[config.mk]
export PLATFORM = ihp-sg13g2
export DESIGN_NAME = bpi_burst_seq_flat
export DESIGN_NICKNAME = d
export VERILOG_FILES = /design/src/rtl/bpi_burst_seq_pkg.sv /design/src/rtl/bpi_burst_seq_if.sv /design/src/rtl/bpi_burst_seq_wait_timer.sv /design/src/rtl/bpi_burst_seq.sv /design/src/flat_wrapper.sv
export SDC_FILE = /design/constraint.sdc
export NUM_CORES = 1
export LEC_CHECK = 0
export ABC_CLOCK_PERIOD_IN_PS = 2200
export BUFFER_PORTS_ARGS = -buffer_cell sg13g2_buf_2
export CORE_UTILIZATION = 35
export CTS_BUF_LIST = sg13g2_buf_16
export CTS_CLUSTER_SIZE = 8
export DETAILED_ROUTE_END_ITERATION = 12
export PLACE_DENSITY = 0.58
export REMOVE_ABC_BUFFERS = 1
export SLEW_MARGIN = 20
export SYNTH_ARGS = -nofsm -noshare
export SYNTH_HDL_FRONTEND = slang
export SYNTH_SLANG_ARGS = --single-unit
[constraint.sdc]
create_clock -name CLK -period 2.2 [get_ports CLK]
set_input_delay 0.22 -clock CLK [delete_from_list [all_inputs] [get_ports CLK]]
set_output_delay 0.22 -clock CLK [all_outputs]
set_load 0.005 [all_outputs]
[src/rtl/bpi_burst_seq_pkg.sv]
// Shared types for the BPI burst sequencer: state encodings, strobe bundle,
// default timing constants and small helpers used by the FSM.
package bpi_burst_seq_pkg;

  localparam int DEF_RD_WAIT  = 3;
  localparam int DEF_WR_PULSE = 2;
  localparam int DEF_WR_RECOV = 1;

  typedef enum logic [3:0] {
    ST_STANDBY    = 4'h0,
    ST_CAPTURE    = 4'h1,
    ST_LATCH_ADDR = 4'h2,
    ST_RD_WAIT    = 4'h3,
    ST_LOAD       = 4'h4,
    ST_DBG_HOLD   = 4'h5,
    ST_WR_DATA    = 4'h6,
    ST_WR_PULSE   = 4'h7,
    ST_WR_RECOV   = 4'h8,
    ST_DONE       = 4'h9
  } state_t;

  typedef struct packed {
    logic busy;
    logic cap;
    logic e;
    logic g;
    logic l;
    logic w;
    logic load;
  } strobes_t;

  // Strobe levels owned by each state; outputs register this for the state being entered.
  function automatic strobes_t decode_strobes(input state_t st);
    strobes_t s;
    s      = '0;
    s.busy = (st != ST_STANDBY);
    s.cap  = (st == ST_CAPTURE);
    s.l    = (st == ST_LATCH_ADDR);
    s.e    = (st == ST_LATCH_ADDR) || (st == ST_RD_WAIT) || (st == ST_LOAD) ||
             (st == ST_DBG_HOLD) || (st == ST_WR_PULSE);
    s.g    = (st == ST_RD_WAIT) || (st == ST_LOAD) || (st == ST_DBG_HOLD);
    s.w    = (st == ST_WR_PULSE);
    s.load = (st == ST_LOAD);
    return s;
  endfunction

  // Timer preload for a state lasting 'cycles' cycles; counter exits on zero.
  function automatic logic [3:0] timer_preload(input int unsigned cycles);
    if (cycles == 0) return 4'd0;
    return 4'(cycles - 1);
  endfunction

endpackage

[src/rtl/bpi_burst_seq_if.sv]
// Command/status and flash-strobe bundle between the BPI command logic
// (master) and the burst sequencer (slave).
interface bpi_burst_seq_if #(
  parameter int ADDR_W = 23,
  parameter int CNT_W  = 4
);
  logic              EXECUTE;
  logic              READ;
  logic              WRITE;
  logic [ADDR_W-1:0] ADDR_IN;
  logic [CNT_W-1:0]  LEN;
  logic              WR_VLD;
  logic              DEBUG;
  logic              GO;
  logic              ABORT;

  logic              BUSY;
  logic              CAP;
  logic              E;
  logic              G;
  logic              L;
  logic              W;
  logic              LOAD;
  logic              WR_ACK;
  logic              ERR;
  logic              DONE;
  logic [ADDR_W-1:0] ADDR_OUT;
  logic [CNT_W-1:0]  WORD_CNT;
  logic [3:0]        INTF_STATE;

  modport master (
    output EXECUTE, READ, WRITE, ADDR_IN, LEN, WR_VLD, DEBUG, GO, ABORT,
    input  BUSY, CAP, E, G, L, W, LOAD, WR_ACK, ERR, DONE,
           ADDR_OUT, WORD_CNT, INTF_STATE
  );

  modport slave (
    input  EXECUTE, READ, WRITE, ADDR_IN, LEN, WR_VLD, DEBUG, GO, ABORT,
    output BUSY, CAP, E, G, L, W, LOAD, WR_ACK, ERR, DONE,
           ADDR_OUT, WORD_CNT, INTF_STATE
  );
endinterface

[src/rtl/bpi_burst_seq_wait_timer.sv]
// Loadable 4-bit down-counter with zero flag; times the read wait,
// write pulse and write recovery phases of the sequencer.
module bpi_burst_seq_wait_timer (
  input  logic       CLK,
  input  logic       RST,
  input  logic       load,
  input  logic [3:0] load_val,
  input  logic       dec,
  output logic       zero
);

  logic [3:0] count;

  // Saturates at zero so the count can never wrap.
  always_ff @(posedge CLK or posedge RST) begin
    if (RST) begin
      count <= 4'd0;
    end else if (load) begin
      count <= load_val;
    end else if (dec && (count != 4'd0)) begin
      count <= count - 4'd1;
    end
  end

  assign zero = (count == 4'd0);

endmodule

[src/rtl/bpi_burst_seq.sv]
// BPI parallel-flash burst sequencer: captures a start address and length,
// then runs auto-incrementing read or write word cycles on the flash strobes.
module bpi_burst_seq
  import bpi_burst_seq_pkg::*;
#(
  parameter int ADDR_W   = 23,
  parameter int CNT_W    = 4,
  parameter int RD_WAIT  = DEF_RD_WAIT,
  parameter int WR_PULSE = DEF_WR_PULSE,
  parameter int WR_RECOV = DEF_WR_RECOV
) (
  input logic CLK,
  input logic RST,
  bpi_burst_seq_if.slave bus
);

  state_t     state;
  state_t     next_state;
  strobes_t   next_strobes;
  logic       capture_en;
  logic       advance;
  logic       last_word;
  logic       err_pulse;
  logic       timer_load;
  logic [3:0] timer_val;
  logic       timer_zero;

  bpi_burst_seq_wait_timer u_timer (
    .CLK      (CLK),
    .RST      (RST),
    .load     (timer_load),
    .load_val (timer_val),
    .dec      (~timer_load),
    .zero     (timer_zero)
  );

  always_ff @(posedge CLK or posedge RST) begin
    if (RST) state <= ST_STANDBY;
    else     state <= next_state;
  end

  // Abort overrides every other exit; a finished word either advances or ends the burst.
  always_comb begin
    next_state = state;
    capture_en = 1'b0;
    advance    = 1'b0;
    err_pulse  = 1'b0;
    last_word  = (bus.WORD_CNT == '0);
    if ((state != ST_STANDBY) && bus.ABORT) begin
      next_state = ST_STANDBY;
    end else begin
      case (state)
        ST_STANDBY: begin
          if (bus.EXECUTE) begin
            next_state = ST_CAPTURE;
            capture_en = 1'b1;
          end
        end
        ST_CAPTURE: next_state = ST_LATCH_ADDR;
        ST_LATCH_ADDR: begin
          if (bus.READ && bus.WRITE) begin
            next_state = ST_STANDBY;
            err_pulse  = 1'b1;
          end else if (bus.WRITE) begin
            next_state = ST_WR_DATA;
          end else if (bus.READ) begin
            next_state = ST_RD_WAIT;
          end else begin
            next_state = ST_STANDBY;
          end
        end
        ST_RD_WAIT: begin
          if (timer_zero) next_state = ST_LOAD;
        end
        ST_LOAD: begin
          if (bus.DEBUG) begin
            next_state = ST_DBG_HOLD;
          end else begin
            advance    = ~last_word;
            next_state = last_word ? ST_DONE : ST_RD_WAIT;
          end
        end
        ST_DBG_HOLD: begin
          if (bus.GO) begin
            advance    = ~last_word;
            next_state = last_word ? ST_DONE : ST_RD_WAIT;
          end
        end
        ST_WR_DATA: begin
          if (bus.WR_VLD) next_state = ST_WR_PULSE;
        end
        ST_WR_PULSE: begin
          if (timer_zero) begin
            if (WR_RECOV == 0) begin
              advance    = ~last_word;
              next_state = last_word ? ST_DONE : ST_WR_DATA;
            end else begin
              next_state = ST_WR_RECOV;
            end
          end
        end
        ST_WR_RECOV: begin
          if (timer_zero) begin
            advance    = ~last_word;
            next_state = last_word ? ST_DONE : ST_WR_DATA;
          end
        end
        ST_DONE: next_state = ST_STANDBY;
        default: next_state = ST_STANDBY;
      endcase
    end
  end

  // Timer reloads on every state change so each timed phase starts fresh.
  always_comb begin
    timer_load = (next_state != state);
    timer_val  = 4'd0;
    case (next_state)
      ST_RD_WAIT:  timer_val = timer_preload(RD_WAIT);
      ST_WR_PULSE: timer_val = timer_preload(WR_PULSE);
      ST_WR_RECOV: timer_val = timer_preload(WR_RECOV);
      default:     timer_val = 4'd0;
    endcase
  end

  assign next_strobes = decode_strobes(next_state);

  always_ff @(posedge CLK or posedge RST) begin
    if (RST) begin
      bus.ADDR_OUT <= '0;
      bus.WORD_CNT <= '0;
    end else if (capture_en) begin
      bus.ADDR_OUT <= bus.ADDR_IN;
      bus.WORD_CNT <= bus.LEN;
    end else if (advance) begin
      bus.ADDR_OUT <= bus.ADDR_OUT + ADDR_W'(1);
      bus.WORD_CNT <= bus.WORD_CNT - CNT_W'(1);
    end
  end

  // Outputs are registered copies of the decode for the state being entered.
  always_ff @(posedge CLK or posedge RST) begin
    if (RST) begin
      bus.BUSY   <= 1'b0;
      bus.CAP    <= 1'b0;
      bus.E      <= 1'b0;
      bus.G      <= 1'b0;
      bus.L      <= 1'b0;
      bus.W      <= 1'b0;
      bus.LOAD   <= 1'b0;
      bus.WR_ACK <= 1'b0;
      bus.ERR    <= 1'b0;
      bus.DONE   <= 1'b0;
    end else begin
      bus.BUSY   <= next_strobes.busy;
      bus.CAP    <= next_strobes.cap;
      bus.E      <= next_strobes.e;
      bus.G      <= next_strobes.g;
      bus.L      <= next_strobes.l;
      bus.W      <= next_strobes.w;
      bus.LOAD   <= next_strobes.load;
      bus.WR_ACK <= (next_state == ST_WR_PULSE) && (state != ST_WR_PULSE);
      bus.ERR    <= err_pulse;
      bus.DONE   <= (next_state == ST_DONE);
    end
  end

  assign bus.INTF_STATE = state;

endmodule

[src/flat_wrapper.sv]
// flat-port wrapper written by rule: the top's interface ports become plain ports
module bpi_burst_seq_flat import bpi_burst_seq_pkg::*;
#(
  parameter int ADDR_W   = 23,
  parameter int CNT_W    = 4,
  parameter int RD_WAIT  = DEF_RD_WAIT,
  parameter int WR_PULSE = DEF_WR_PULSE,
  parameter int WR_RECOV = DEF_WR_RECOV
)
  (CLK, RST, bus_EXECUTE, bus_READ, bus_WRITE, bus_ADDR_IN, bus_LEN, bus_WR_VLD, bus_DEBUG, bus_GO, bus_ABORT, bus_BUSY, bus_CAP, bus_E, bus_G, bus_L, bus_W, bus_LOAD, bus_WR_ACK, bus_ERR, bus_DONE, bus_ADDR_OUT, bus_WORD_CNT, bus_INTF_STATE);
  bpi_burst_seq_if #(.ADDR_W(ADDR_W), .CNT_W(CNT_W)) bus_i ();
  input logic CLK;
  input logic RST;
  input wire logic [$bits(bus_i.EXECUTE)-1:0] bus_EXECUTE;
  input wire logic [$bits(bus_i.READ)-1:0] bus_READ;
  input wire logic [$bits(bus_i.WRITE)-1:0] bus_WRITE;
  input wire logic [$bits(bus_i.ADDR_IN)-1:0] bus_ADDR_IN;
  input wire logic [$bits(bus_i.LEN)-1:0] bus_LEN;
  input wire logic [$bits(bus_i.WR_VLD)-1:0] bus_WR_VLD;
  input wire logic [$bits(bus_i.DEBUG)-1:0] bus_DEBUG;
  input wire logic [$bits(bus_i.GO)-1:0] bus_GO;
  input wire logic [$bits(bus_i.ABORT)-1:0] bus_ABORT;
  output wire logic [$bits(bus_i.BUSY)-1:0] bus_BUSY;
  output wire logic [$bits(bus_i.CAP)-1:0] bus_CAP;
  output wire logic [$bits(bus_i.E)-1:0] bus_E;
  output wire logic [$bits(bus_i.G)-1:0] bus_G;
  output wire logic [$bits(bus_i.L)-1:0] bus_L;
  output wire logic [$bits(bus_i.W)-1:0] bus_W;
  output wire logic [$bits(bus_i.LOAD)-1:0] bus_LOAD;
  output wire logic [$bits(bus_i.WR_ACK)-1:0] bus_WR_ACK;
  output wire logic [$bits(bus_i.ERR)-1:0] bus_ERR;
  output wire logic [$bits(bus_i.DONE)-1:0] bus_DONE;
  output wire logic [$bits(bus_i.ADDR_OUT)-1:0] bus_ADDR_OUT;
  output wire logic [$bits(bus_i.WORD_CNT)-1:0] bus_WORD_CNT;
  output wire logic [$bits(bus_i.INTF_STATE)-1:0] bus_INTF_STATE;
  assign bus_i.EXECUTE = bus_EXECUTE;
  assign bus_i.READ = bus_READ;
  assign bus_i.WRITE = bus_WRITE;
  assign bus_i.ADDR_IN = bus_ADDR_IN;
  assign bus_i.LEN = bus_LEN;
  assign bus_i.WR_VLD = bus_WR_VLD;
  assign bus_i.DEBUG = bus_DEBUG;
  assign bus_i.GO = bus_GO;
  assign bus_i.ABORT = bus_ABORT;
  assign bus_BUSY = bus_i.BUSY;
  assign bus_CAP = bus_i.CAP;
  assign bus_E = bus_i.E;
  assign bus_G = bus_i.G;
  assign bus_L = bus_i.L;
  assign bus_W = bus_i.W;
  assign bus_LOAD = bus_i.LOAD;
  assign bus_WR_ACK = bus_i.WR_ACK;
  assign bus_ERR = bus_i.ERR;
  assign bus_DONE = bus_i.DONE;
  assign bus_ADDR_OUT = bus_i.ADDR_OUT;
  assign bus_WORD_CNT = bus_i.WORD_CNT;
  assign bus_INTF_STATE = bus_i.INTF_STATE;
  bpi_burst_seq #(.ADDR_W(ADDR_W), .CNT_W(CNT_W), .RD_WAIT(RD_WAIT), .WR_PULSE(WR_PULSE), .WR_RECOV(WR_RECOV)) u_core (.CLK(CLK), .RST(RST), .bus(bus_i));
endmodule
Word level (Yosys, flattened, before mapping)
Cells that the tools add are included.

Flip-flop bits (word level): 45. Input bits: 36. Output and inout bits: 41. Logic and storage cells: 86.

Add/subtract/negate cells: 3. Equal/unequal tests: 17. Muxes and demuxes: 32. Bitwise operators: 2. Reductions and logical operators: 18.

Operators by type and width (count): 4-bit two-way mux (16); 23-bit two-way mux (2); 4-bit case mux with 9 select lines (1); 4-bit by 3-bit equality test with 1-bit output (second input constant) (7); 23-bit by 1-bit adder with 23-bit output (second input constant) (1); 4-bit by 2-bit equality test with 1-bit output (second input constant) (4); 4-bit zero test (3); 4-bit nonzero test (3); 1-bit two-way mux (10); 4-bit by 1-bit equality test with 1-bit output (second input constant) (2); 4-bit equality test (second input constant) (2); 4-bit by 1-bit subtractor with 4-bit output (second input constant) (2); 1-bit logical OR (6); 1-bit logical AND (4); 4-bit by 3-bit != test with 1-bit output (second input constant) (1); 4-bit != test (1); 2-bit case mux with 2 select lines (1); 2-bit nonzero test (2); 1-bit case mux with 3 select lines (1); 2-bit two-way mux (1); 1-bit NOT (2).

Logic depth before layout (Yosys ltp)
Gate-level depths: netlist of run 1.

Word-level depth: 10. Depth in mapped cells: 9. Depth with buffers taken out: 8.

By module
Synthesis of run 1 repeated with hierarchy kept, for this count alone.

Cells, all modules: 291. Area, all modules: 4688.3 um2.

By module, submodules not included: bpi_burst_seq (instances 1, cells each 264, area each 4272.8 um2, sequential area each 2008.5 um2); bpi_burst_seq_wait_timer (instances 1, cells each 27, area each 415.5 um2, sequential area each 196.0 um2).

Worst setup path before layout of run 1
Ideal clock, no wire load.

Kind: reg2reg. Start point: reg u_core.u_timer.count[0]. End point: reg u_core.u_timer.count[0]. Library setup time: 0.118 ns. Arrival time: 1.455 ns. Required time: 2.082 ns. Slack: 0.627 ns. Cell stages (with the launch flop): 8. Period minus slack after synthesis: 1.573 ns. Path through: dfrbpq_1 nor4_2 a221oi_1 nor3_1 nand2_1 mux2_1 nand4_1 mux2_1.

Longest elaborated chain between the ends: 8. Elaborated cells on any way between the ends: 17. Those cells by class: add/sub (1); eq/ne (3); mux (8); bitwise (1); reduce/logical (4).

RTL lines: start: declaration (line bpi_burst_seq_wait_timer.sv:12) `logic [3:0] count;`; start signal: assignment (line bpi_burst_seq_wait_timer.sv:19) `count <= load_val;`; start signal: assignment (line bpi_burst_seq_wait_timer.sv:21) `count <= count - 4'd1;`; branches (longest 8 deep; another with 4-bit case mux with 9 select lines).

Parallel ways; which one is timed is not known. The select of a mux whose other input is x is not followed. A chain may end at the register's enable or synchronous reset.

Final worst setup path of run 1
Start point: reg u_core.u_timer.count[1]. End point: reg u_core.u_timer.count[1].

The elaborated chain is that of the path after synthesis.

==> results of run 1 <==
[metrics by stage]
stage / cells / setup WS, ns
2_1_floorplan: 303 / -0.421
3_3_place_gp: 411 / 0.389
3_5_place_dp: 411 / 0.381
4_1_cts: 423 / 0.371
5_1_grt: 423 / 0.168
6_report: 423 / 0.331
[cells in the final DEF, fill, tap and decap left out]
cell type and count:
nor4_2 4, buf_1 29, a22oi_1 18, a221oi_1 4, a21oi_2 1, buf_2 79
nand3_1 10, buf_16 9, or4_2 1, a21oi_1 30, or2_2 1, and2_1 9
inv_1 28, a21o_1 9, nand2b_1 14, nand2_1 16, and4_1 4, xor2_1 2
mux2_1 4, and3_2 1, nand4_1 4, or4_1 2, nor2_1 19, dfrbpq_1 45
nor2b_1 7, o21ai_1 48, or2_1 3, nor3_1 7, nor4_1 4, and3_1 7
nand3b_1 4
[power by group through the flow]
stage	logic, mW	registers, mW	clock network [mW]
after floorplan	0.767	1.72	0
after global placement	1.30	1.74	0
after detailed placement	1.31	1.75	0
after CTS	1.32	1.74	0.863
after global routing	1.48	1.79	0.901
final	1.31	1.74	0.852
[flip-flops by register name, indices dropped and copies added, names as in the netlist, 4 cells and up]
signal,count
u_core.bus.ADDR_OUT,23
u_core.bus.INTF_STATE,4
u_core.bus.WORD_CNT,4
u_core.u_timer.count,4
[metal layers]
metal	vias up	routed length [µm]
Metal5	-	0
Metal4	0	100
Metal1	1387	-
Metal3	27	4860
Metal2	1215	5970
[logic make-up after synthesis]
| logic type | synth area share |
|---|---|
| buffers and inverters | 0.0533 |
| AO/OA/AOI/OAI | 0.227 |
| multiplexers | 0.0151 |
| XOR/XNOR | 0.00605 |
| flip-flops | 0.459 |
| AND/OR/NAND/NOR | 0.239 |
[worst paths after layout]
path / from / to
worst max-delay path: u_core.u_timer.count[1]$_DFFE_PP0P_ / u_core.u_timer.count[1]$_DFFE_PP0P_
worst min-delay path: bus_ADDR_IN[19] / u_core.bus.ADDR_OUT[19]$_DFFE_PP0P_
worst max register to register: u_core.u_timer.count[1]$_DFFE_PP0P_ / u_core.u_timer.count[1]$_DFFE_PP0P_
worst min register to register: u_core.bus.ADDR_OUT[5]$_DFFE_PP0P_ / u_core.bus.ADDR_OUT[5]$_DFFE_PP0P_
max in group asynchronous: RST / u_core.bus.ADDR_OUT[10]$_DFFE_PP0P_
min in group asynchronous: RST / u_core.bus.WORD_CNT[0]$_DFFE_PP0P_
[area by class of cell]
| type | instances | area [µm²] |
|---|---|---|
| fill | 832 | 7190 |
| multi-input combinational | 233 | 2340 |
| sequential | 45 | 2200 |
| timing repair buffer | 108 | 927 |
| clock buffer | 9 | 408 |
| inverter | 25 | 136 |
| clock inverter | 3 | 16.3 |
[worst max-delay path, cell delays in order, from the launching register on]
cell,delay [ns]
dfrbpq_1,0.23
nor4_2,0.31
a221oi_1,0.15
nor3_1,0.16
nand2_1,0.20
mux2_1,0.18
nand4_1,0.31
mux2_1,0.21
==> flow_summary.toml, run 1 <==
[grt]
grt_use_total = 0.0666
grt_max_degree = 9
gr-max-usage-layer = "Metal2"
grt.metal3_usage = 0.103
use_metal4 = 0
grt_pass1_wl_mm = 18.0
grt_pass1_vias = 2822
overflow = 0
grt_use_metal2 = 0.171
antenna_found_initial = 0

[routing]
wl_per_cell_um = 25.8
drtPass1Iterations = 4
num_vias = 2629
wirelength_mm = 10.9
vias_per_cell = 6.22
drt-initial-drc-count = 249
postRouteAntennaNets = 0
drc = 0

[floorplanning]
die_height_um = 152
io_pins = 77
fp.dieW_um = 152
start_util = 0.363
rows = 30
tap_cells = 0
dieArea_um2 = 23100
coreArea_um2 = 13200

[timing]
setup_viol = 0
slew_headroom = 0.864
slew_violations = 0
drv_fanout = 0
period_needed_ns = 1.87
fin_skew_ns = 0.00465
grt_setup_unrepaired = "false"
setup_tns_ns = 0
fmax_mhz = 535
timing.final.crit_share = 0.849
worst_pin_slew_ns = 0.341
final-hold-violation-count = 0
hold_slack_ns = 0.237

[pwr]
cellPowerDensity_nw_per_um2 = 647
finalPower_mw = 3.90
share_comb_of_total_power = 0.335
swShare = 0.306
power_leakage_nw = 479
seqPwrFrac = 0.447
switching_power_mw = 1.20
clkPwrFrac = 0.218
p_int_mw = 2.71
irDropWorstVdd_uv = 7470

[cts]
clock_latency_ns = 0.17
cts_tree = "built"
h-tree-depth = 3
cts_setup_buffers = 0
cts_root_buf = "buf_16"
cts_resized = 0
path_clk_slew_ns = 0.02
cts.path.max_buffers = 2
clock-sinks = 45
cts_made_buffers = 9
post_cts_hold_buffer_count = 0

[worst_hold_path]
holdPathStages = 3
hold_path_class = "input port to flip-flop"

[placement]
gp_congestion = 0.507
dpl.hpwl_mm = 8.65
placed_cell_area_um2 = 5610
portBuffers = 76

[setup_path]
critical_path_class = "flip-flop to flip-flop"
critical_path_arrival_ns = 1.91
worst-r2r-setup-slack_ns = 0.33
worstPathRequired_ns = 2.24
cp-start-kind = "flip-flop"
worstRegToRegCells = 7
cp_max_fo = 6
endpoint_kind = "flip-flop"

[yosys]
synthDistinctLibCells = 30
yosysTopAreaCell = "dfrbpq_1"
ys.flop_type = "dfrbpq_1"
syn_area_um2 = 4800
synthCells = 319
synth_area_leaders = "dfrbpq_1 (46%), o21ai_1 (9.1%), a21oi_1 (5.7%), a22oi_1 (4.1%), nor2_1 (2.9%)"
synthTopCellsByCount = "o21ai_1 (48), dfrbpq_1 (45), a21oi_1 (30)"
yosys_register_bits = 45
ys_seq_area_frac = 0.459
syn_avg_cell_area_um2 = 15.0
ys_warn_count = 1
yosysMostFrequentCell = "o21ai_1"
yosysTopAreaCellShare = 0.459

[finish]
drive_gt1_frac = 0.227
fin_area_um2 = 6030
syn_to_final_growth_pct = 25.7
insertedDiodeCount = 0
post-route-util = 0.456
layout.nets = 458

[outcome]
run_status = "complete, no violations"

[run]
drv_cap = 0
Note: power is estimated with default switching activity, not from simulation.
==> run 2: changes to the inputs <==
- ABC_AREA: default -> 1
- ABC_CLOCK_PERIOD_IN_PS: 2200 -> 1700
- PLACE_DENSITY: 0.58 -> 0.6
- clock period: 2.2 -> 1.7 ns (I/O delays scaled with it)
==> run 2 against run 1 <==
Effect of this change:
- sequential cell count did not move
- clock power rose by 30%
- utilization rose by 3.5 points
- critical path type unchanged
- largest cell class is now sequential cells
==> flow_summary.toml, run 2 <==
[outcome]
run_status = "complete, no violations"

[cts]
cts_made_buffers = 9
clock-sinks = 45
clock_latency_ns = 0.16
cts_tree = "built"
path_clk_slew_ns = 0.02
h-tree-depth = 3
cts.path.max_buffers = 2
post_cts_hold_buffer_count = 0
cts_root_buf = "buf_16"

[timing]
fmax_mhz = 589
fin_skew_ns = 0.00273
setup_viol = 0
final-hold-violation-count = 0
worst_pin_slew_ns = 0.232
period_needed_ns = 1.70
slew_violations = 0
timing.final.crit_share = 0.999
slew_headroom = 0.908
grt_setup_unrepaired = "true"
hold_slack_ns = 0.140
drv_fanout = 0
setup_ws_ns = 0.000900

[finish]
layout_common_cells = "buf_2 (83), inv_1 (51), buf_1 (50), nand2_1 (42), dfrbpq_1 (38)"
largest_reg_flops = 23
final_common_cell = "buf_2"
fillers = 779
drive_gt1_frac = 0.285
syn_to_final_growth_pct = 34.6
fin_area_um2 = 6090
regMostFlops = "u_core.bus.ADDR_OUT"
insertedDiodeCount = 0
layout.nets = 491

[setup_path]
cp_cell_sequence = "nand2_2 > nor3_2 > nand4_1 > nor3_2 > nand4_1 > buf_2 > nor3_2 > nand4_1 > buf_2 > nor2_2 > nand2b_2 > buf_1 > a21oi_2 > o21ai_1"
regToRegStartpoint = "u_core.bus.ADDR_OUT[1]$_DFFE_PP0P_"
cp_max_fo = 4
cpPeakStageDelay_ns = 0.18
critical_path_class = "flip-flop to flip-flop"
setup.worst_path.start = "u_core.bus.ADDR_OUT[1]$_DFFE_PP0P_"
cp-start-kind = "flip-flop"
endpoint_kind = "flip-flop"
slowest_stage = "dfrbpq_2"
worstPathRequired_ns = 1.74
critical_path_arrival_ns = 1.74

[worst_hold_path]
min_from = "bus_ABORT"
hold_path_class = "input port to flip-flop"

[yosys]
syn_area_um2 = 4530
yosys_register_bits = 45
yosysTopAreaCell = "dfrbpq_1"
yosysTopAreaCellShare = 0.487
synthDistinctLibCells = 26
ys_seq_area_frac = 0.487
synthCells = 320
synthTopCellsByCount = "inv_1 (52), nand2_1 (47), dfrbpq_1 (45)"
yosysMostFrequentCell = "inv_1"
synth_area_leaders = "dfrbpq_1 (49%), nand2_1 (7.5%), o21ai_1 (7.4%), inv_1 (6.3%), a21oi_1 (5.6%)"
ys_warn_count = 1
ys.flop_type = "dfrbpq_1"
syn_avg_cell_area_um2 = 14.1

[routing]
drtPass1Iterations = 4
drt-initial-drc-count = 136
wl_per_cell_um = 22.4
drc = 0
vias_per_cell = 5.45
postRouteAntennaNets = 0
wirelength_mm = 10.2
num_vias = 2486

[floorplanning]
io_pins = 77
die_height_um = 149
start_util = 0.365
tap_cells = 0
rows = 29
dieArea_um2 = 22100
coreArea_um2 = 12400
fp.dieW_um = 149

[grt]
grt_pass1_vias = 2559
antenna_found_initial = 0
grt_use_total = 0.0636
grt_max_degree = 9
grt_pass1_wl_mm = 15.9
overflow = 0

[pwr]
finalPower_mw = 5.34
power_leakage_nw = 425
cellPowerDensity_nw_per_um2 = 876
irDropWorstVdd_uv = 7830

[placement]
gp_congestion = 0.484
dpl.hpwl_mm = 8.10
portBuffers = 76
placed_cell_area_um2 = 5430
pre_cts_ws_ns = -0.0613

[run]
drv_cap = 0
[run 2: cell count changes in the layout (fill, tap and decap cells not counted), sizes merged, moves of 7 or more]
cell / change
and2: -8
a22oi: -8
inv: +28
buf: +26
xnor2: +8
o21ai: -11
nor2: +7
nand2: +32
[run 2: final timing paths]
path                                                        to  slack, ns  depth (start not counted)
min                                   u_core.bus.ERR$_DFF_PP0_       0.14                          2
max in group asynchronous   u_core.bus.ADDR_OUT[3]$_DFFE_PP0P_       0.90                          4
min reg2reg                u_core.u_timer.count[2]$_DFFE_PP0P_       0.30                          2
max reg2reg                u_core.bus.ADDR_OUT[20]$_DFFE_PP0P_     0.0009                         14
max                        u_core.bus.ADDR_OUT[20]$_DFFE_PP0P_     0.0009                         14
min in group asynchronous  u_core.bus.ADDR_OUT[16]$_DFFE_PP0P_       0.33                          2
[run 2: what timing repair did]
action	in CTS	in global routing
endpoints found under the setup margin	5	25
setup buffers	1	19
resized for setup	0	29
pin swaps	0	13
[run 2: kinds of logic (layout without fill, tap and decap cells)]
family          count (synthesis)  in the layout  synth area share
compound gates                 80             80             0.169
buf+inv                        63            199            0.0818
flops                          45             45             0.487
xor+xnor                        9              9            0.0289
simple gates                  123            123             0.234
[run 2: cell type report]
type	instances	area (µm²)	area share
clock inverters	3	16.3	0.00268
multi-input cells	212	2020	0.331
flip-flops and latches	45	2220	0.364
clock buffers	9	408	0.0670
repair buffers	134	1130	0.186
inverters	53	301	0.0494
[run 2: metrics by stage]
stage,TNS (ns),cells,utilization
after floorplan,-40.45,310,-
after global placement,0,424,0.437
after detailed placement,-0.195,424,0.437
after CTS,0,437,0.472
after global routing,-1.04,456,0.491
final,0,456,0.491
[run 2: worst max-delay path: cells and delay by family (launching register included)]
| family | cells | cell delay (ns) |
|---|---|---|
| AND/OR/NAND/NOR | 9 | 0.97 |
| flip-flops | 1 | 0.18 |
| buffers and inverters | 3 | 0.30 |
| AO/OA/AOI/OAI | 2 | 0.12 |
[run 2: power by group]
part / internal (mW) / switching [mW] / total [mW]
clock: 0.774 / 0.334 / 1.11
sequential: 2.07 / 0.227 / 2.29
combinational: 0.859 / 1.08 / 1.94
total: 3.70 / 1.64 / 5.34
[run 2: metal layers]
metal / up-vias / wire, µm / GRT usage
Metal1: 1359 / - / -
Metal2: 1083 / 5470 / 0.156
Metal3: 44 / 4580 / 0.104
Metal4: 0 / 191 / 0.000417
Metal5: - / 0 / 0
==> run 3: changes to the inputs <==
- CELL_PAD_IN_SITES_DETAIL_PLACEMENT: default -> 1
- CELL_PAD_IN_SITES_GLOBAL_PLACEMENT: default -> 1
- PLACE_DENSITY: 0.6 -> 0.76
==> run 3 against run 2 <==
Effect of this change:
- the run now ends with negative setup slack unresolved
- sequential cell count is the same
- sequential power is essentially flat
- final cell count grew 3.7%
- count of clock-buffer cells in the layout is the same
- largest cell class unchanged
- largest power group unchanged
- highest routed layer unchanged
==> flow_summary.toml, run 3 (synthesis gave the netlist of run 2 again) <==
[outcome]
run_status = "complete, but fails checks"
violations = "negative setup slack"

[finish]
layout_common_cells = "buf_2 (83), buf_1 (64), inv_1 (53), nand2_1 (42)"
final_common_cell = "buf_2"
largest_reg_flops = 23
regMostFlops = "u_core.bus.ADDR_OUT"
insertedDiodeCount = 0
fin_cells = 473
drive_gt1_frac = 0.275
fillers = 915
layout.nets = 508
syn_to_final_growth_pct = 37.8
fin_area_um2 = 6240

[grt]
overflow = 0
grt_max_degree = 9
grt_use_total = 0.0699
grt_pass1_wl_mm = 17.3
antenna_found_initial = 0
grt_pass1_vias = 2703

[floorplanning]
start_util = 0.365
fp.dieW_um = 149
die_height_um = 149
dieArea_um2 = 22100
rows = 29
coreArea_um2 = 12400
io_pins = 77
tap_cells = 0

[timing]
grt_setup_unrepaired = "true"
setup_viol = 1
setup_ws_ns = -0.00905
worst_pin_slew_ns = 0.258
timing.final.crit_share = 1.01
slew_violations = 0
final-hold-violation-count = 0
drv_fanout = 0
period_needed_ns = 1.71
fmax_mhz = 585
slew_headroom = 0.897
fin_skew_ns = 0.00280

[routing]
drtPass1Iterations = 4
postRouteAntennaNets = 0
drt-initial-drc-count = 209
num_vias = 2649
wl_metal3_mm = 5.20
drc = 0
vias_per_cell = 5.60
wl_per_cell_um = 25.8
dr_wl_metal4_um = 235
wl_metal2_mm = 6.75
wirelength_mm = 12.2

[pwr]
irDropWorstVdd_uv = 9230
power_leakage_nw = 376
cellPowerDensity_nw_per_um2 = 880

[placement]
portBuffers = 76
placed_cells = 425
gp_congestion = 0.489
dpl.hpwl_mm = 8.90
placed_cell_area_um2 = 5430

[setup_path]
cp_max_fo = 3
endpoint_kind = "flip-flop"
cp_cell_sequence = "nand2_2 > nor3_2 > nand4_1 > nor3_2 > nand4_1 > nor3_2 > nand4_1 > buf_2 > buf_4 > nor3_2 > nand2_1 > nand2_1 > nand3_1 > nand2_1 > nand2_1"
critical_path_class = "flip-flop to flip-flop"
worstPathRequired_ns = 1.75
cp-start-kind = "flip-flop"
slowest_stage = "dfrbpq_2"
critical_path_arrival_ns = 1.76
cpPeakStageDelay_ns = 0.19

[cts]
cts_made_buffers = 9
clock-sinks = 45
h-tree-depth = 3
clock_latency_ns = 0.16
cts_root_buf = "buf_16"
post_cts_hold_buffer_count = 0
path_clk_slew_ns = 0.02
cts_tree = "built"
cts.path.max_buffers = 2

[run]
drv_cap = 0

[worst_hold_path]
hold_path_class = "input port to flip-flop"
run 3: final timing paths:
path / endpoint / slack [ns] / cells after the start / startpoint
worst max register to register: u_core.bus.ADDR_OUT[22]$_DFFE_PP0P_ / -0.009 / 15 / u_core.bus.ADDR_OUT[1]$_DFFE_PP0P_
worst min register to register: u_core.u_timer.count[2]$_DFFE_PP0P_ / 0.30 / 2 / u_core.u_timer.count[3]$_DFFE_PP0P_
worst min-delay path: u_core.bus.ERR$_DFF_PP0_ / 0.14 / 2 / bus_ABORT
worst max-delay path: u_core.bus.ADDR_OUT[22]$_DFFE_PP0P_ / -0.009 / 15 / u_core.bus.ADDR_OUT[1]$_DFFE_PP0P_
max in group asynchronous: u_core.bus.INTF_STATE[0]$_DFF_PP0_ / 0.91 / 4 / RST
min in group asynchronous: u_core.bus.ADDR_OUT[15]$_DFFE_PP0P_ / 0.35 / 2 / RST
run 3: final cells by class:
type,count,area [µm²],share of cell area
Timing Repair Buffer,151,1290,0.207
Sequential cell,45,2220,0.356
Multi-Input combinational cell,212,2000,0.322
Inverter,53,294,0.0471
Clock buffer,9,408,0.0655
Clock inverter,3,16.3,0.00262
run 3: metrics by stage:
stage | power, mW | hold slack [ns] | setup TNS, ns | setup WS (ns) | util
after detailed placement | 4.14 | 0.286 | -0.130 | -0.0399 | 0.438
after global placement | 4.07 | 0.281 | 0 | 0.0564 | 0.438
after global routing | 5.83 | 0.134 | -1.87 | -0.164 | 0.502
after floorplan | 3.27 | 0.231 | -40.45 | -1.37 | -
final | 5.49 | 0.137 | -0.00905 | -0.00905 | 0.502
after CTS | 5.30 | 0.127 | -0.00569 | -0.00316 | 0.476
run 3: layer usage:
metal   up-vias  part of all wire  global-route usage
Metal1     1390                 -                   -
Metal2     1225              0.55               0.178
Metal3       34              0.43               0.110
Metal4        0             0.019                   0
Metal5        -                 0                   0
run 3: where the power goes:
group / internal (mW) / switching (mW)
Sequential: 2.07 / 0.234
Combinational: 0.902 / 1.17
Clock: 0.774 / 0.342
Total: 3.74 / 1.74
run 3: what timing repair did:
action,4_1_cts,5_1_grt
setup buffers,5,31
endpoints found under the setup margin,5,19
cloned,0,0
pin swaps,6,17
gates resized for setup,5,26
run 3: worst max-delay path: cells and delay by family (launching register included):
kind                   cells  cell delay [ns]
flip-flops                 1             0.19
AND/OR/NAND/NOR           13             1.23
buffers and inverters      2             0.19
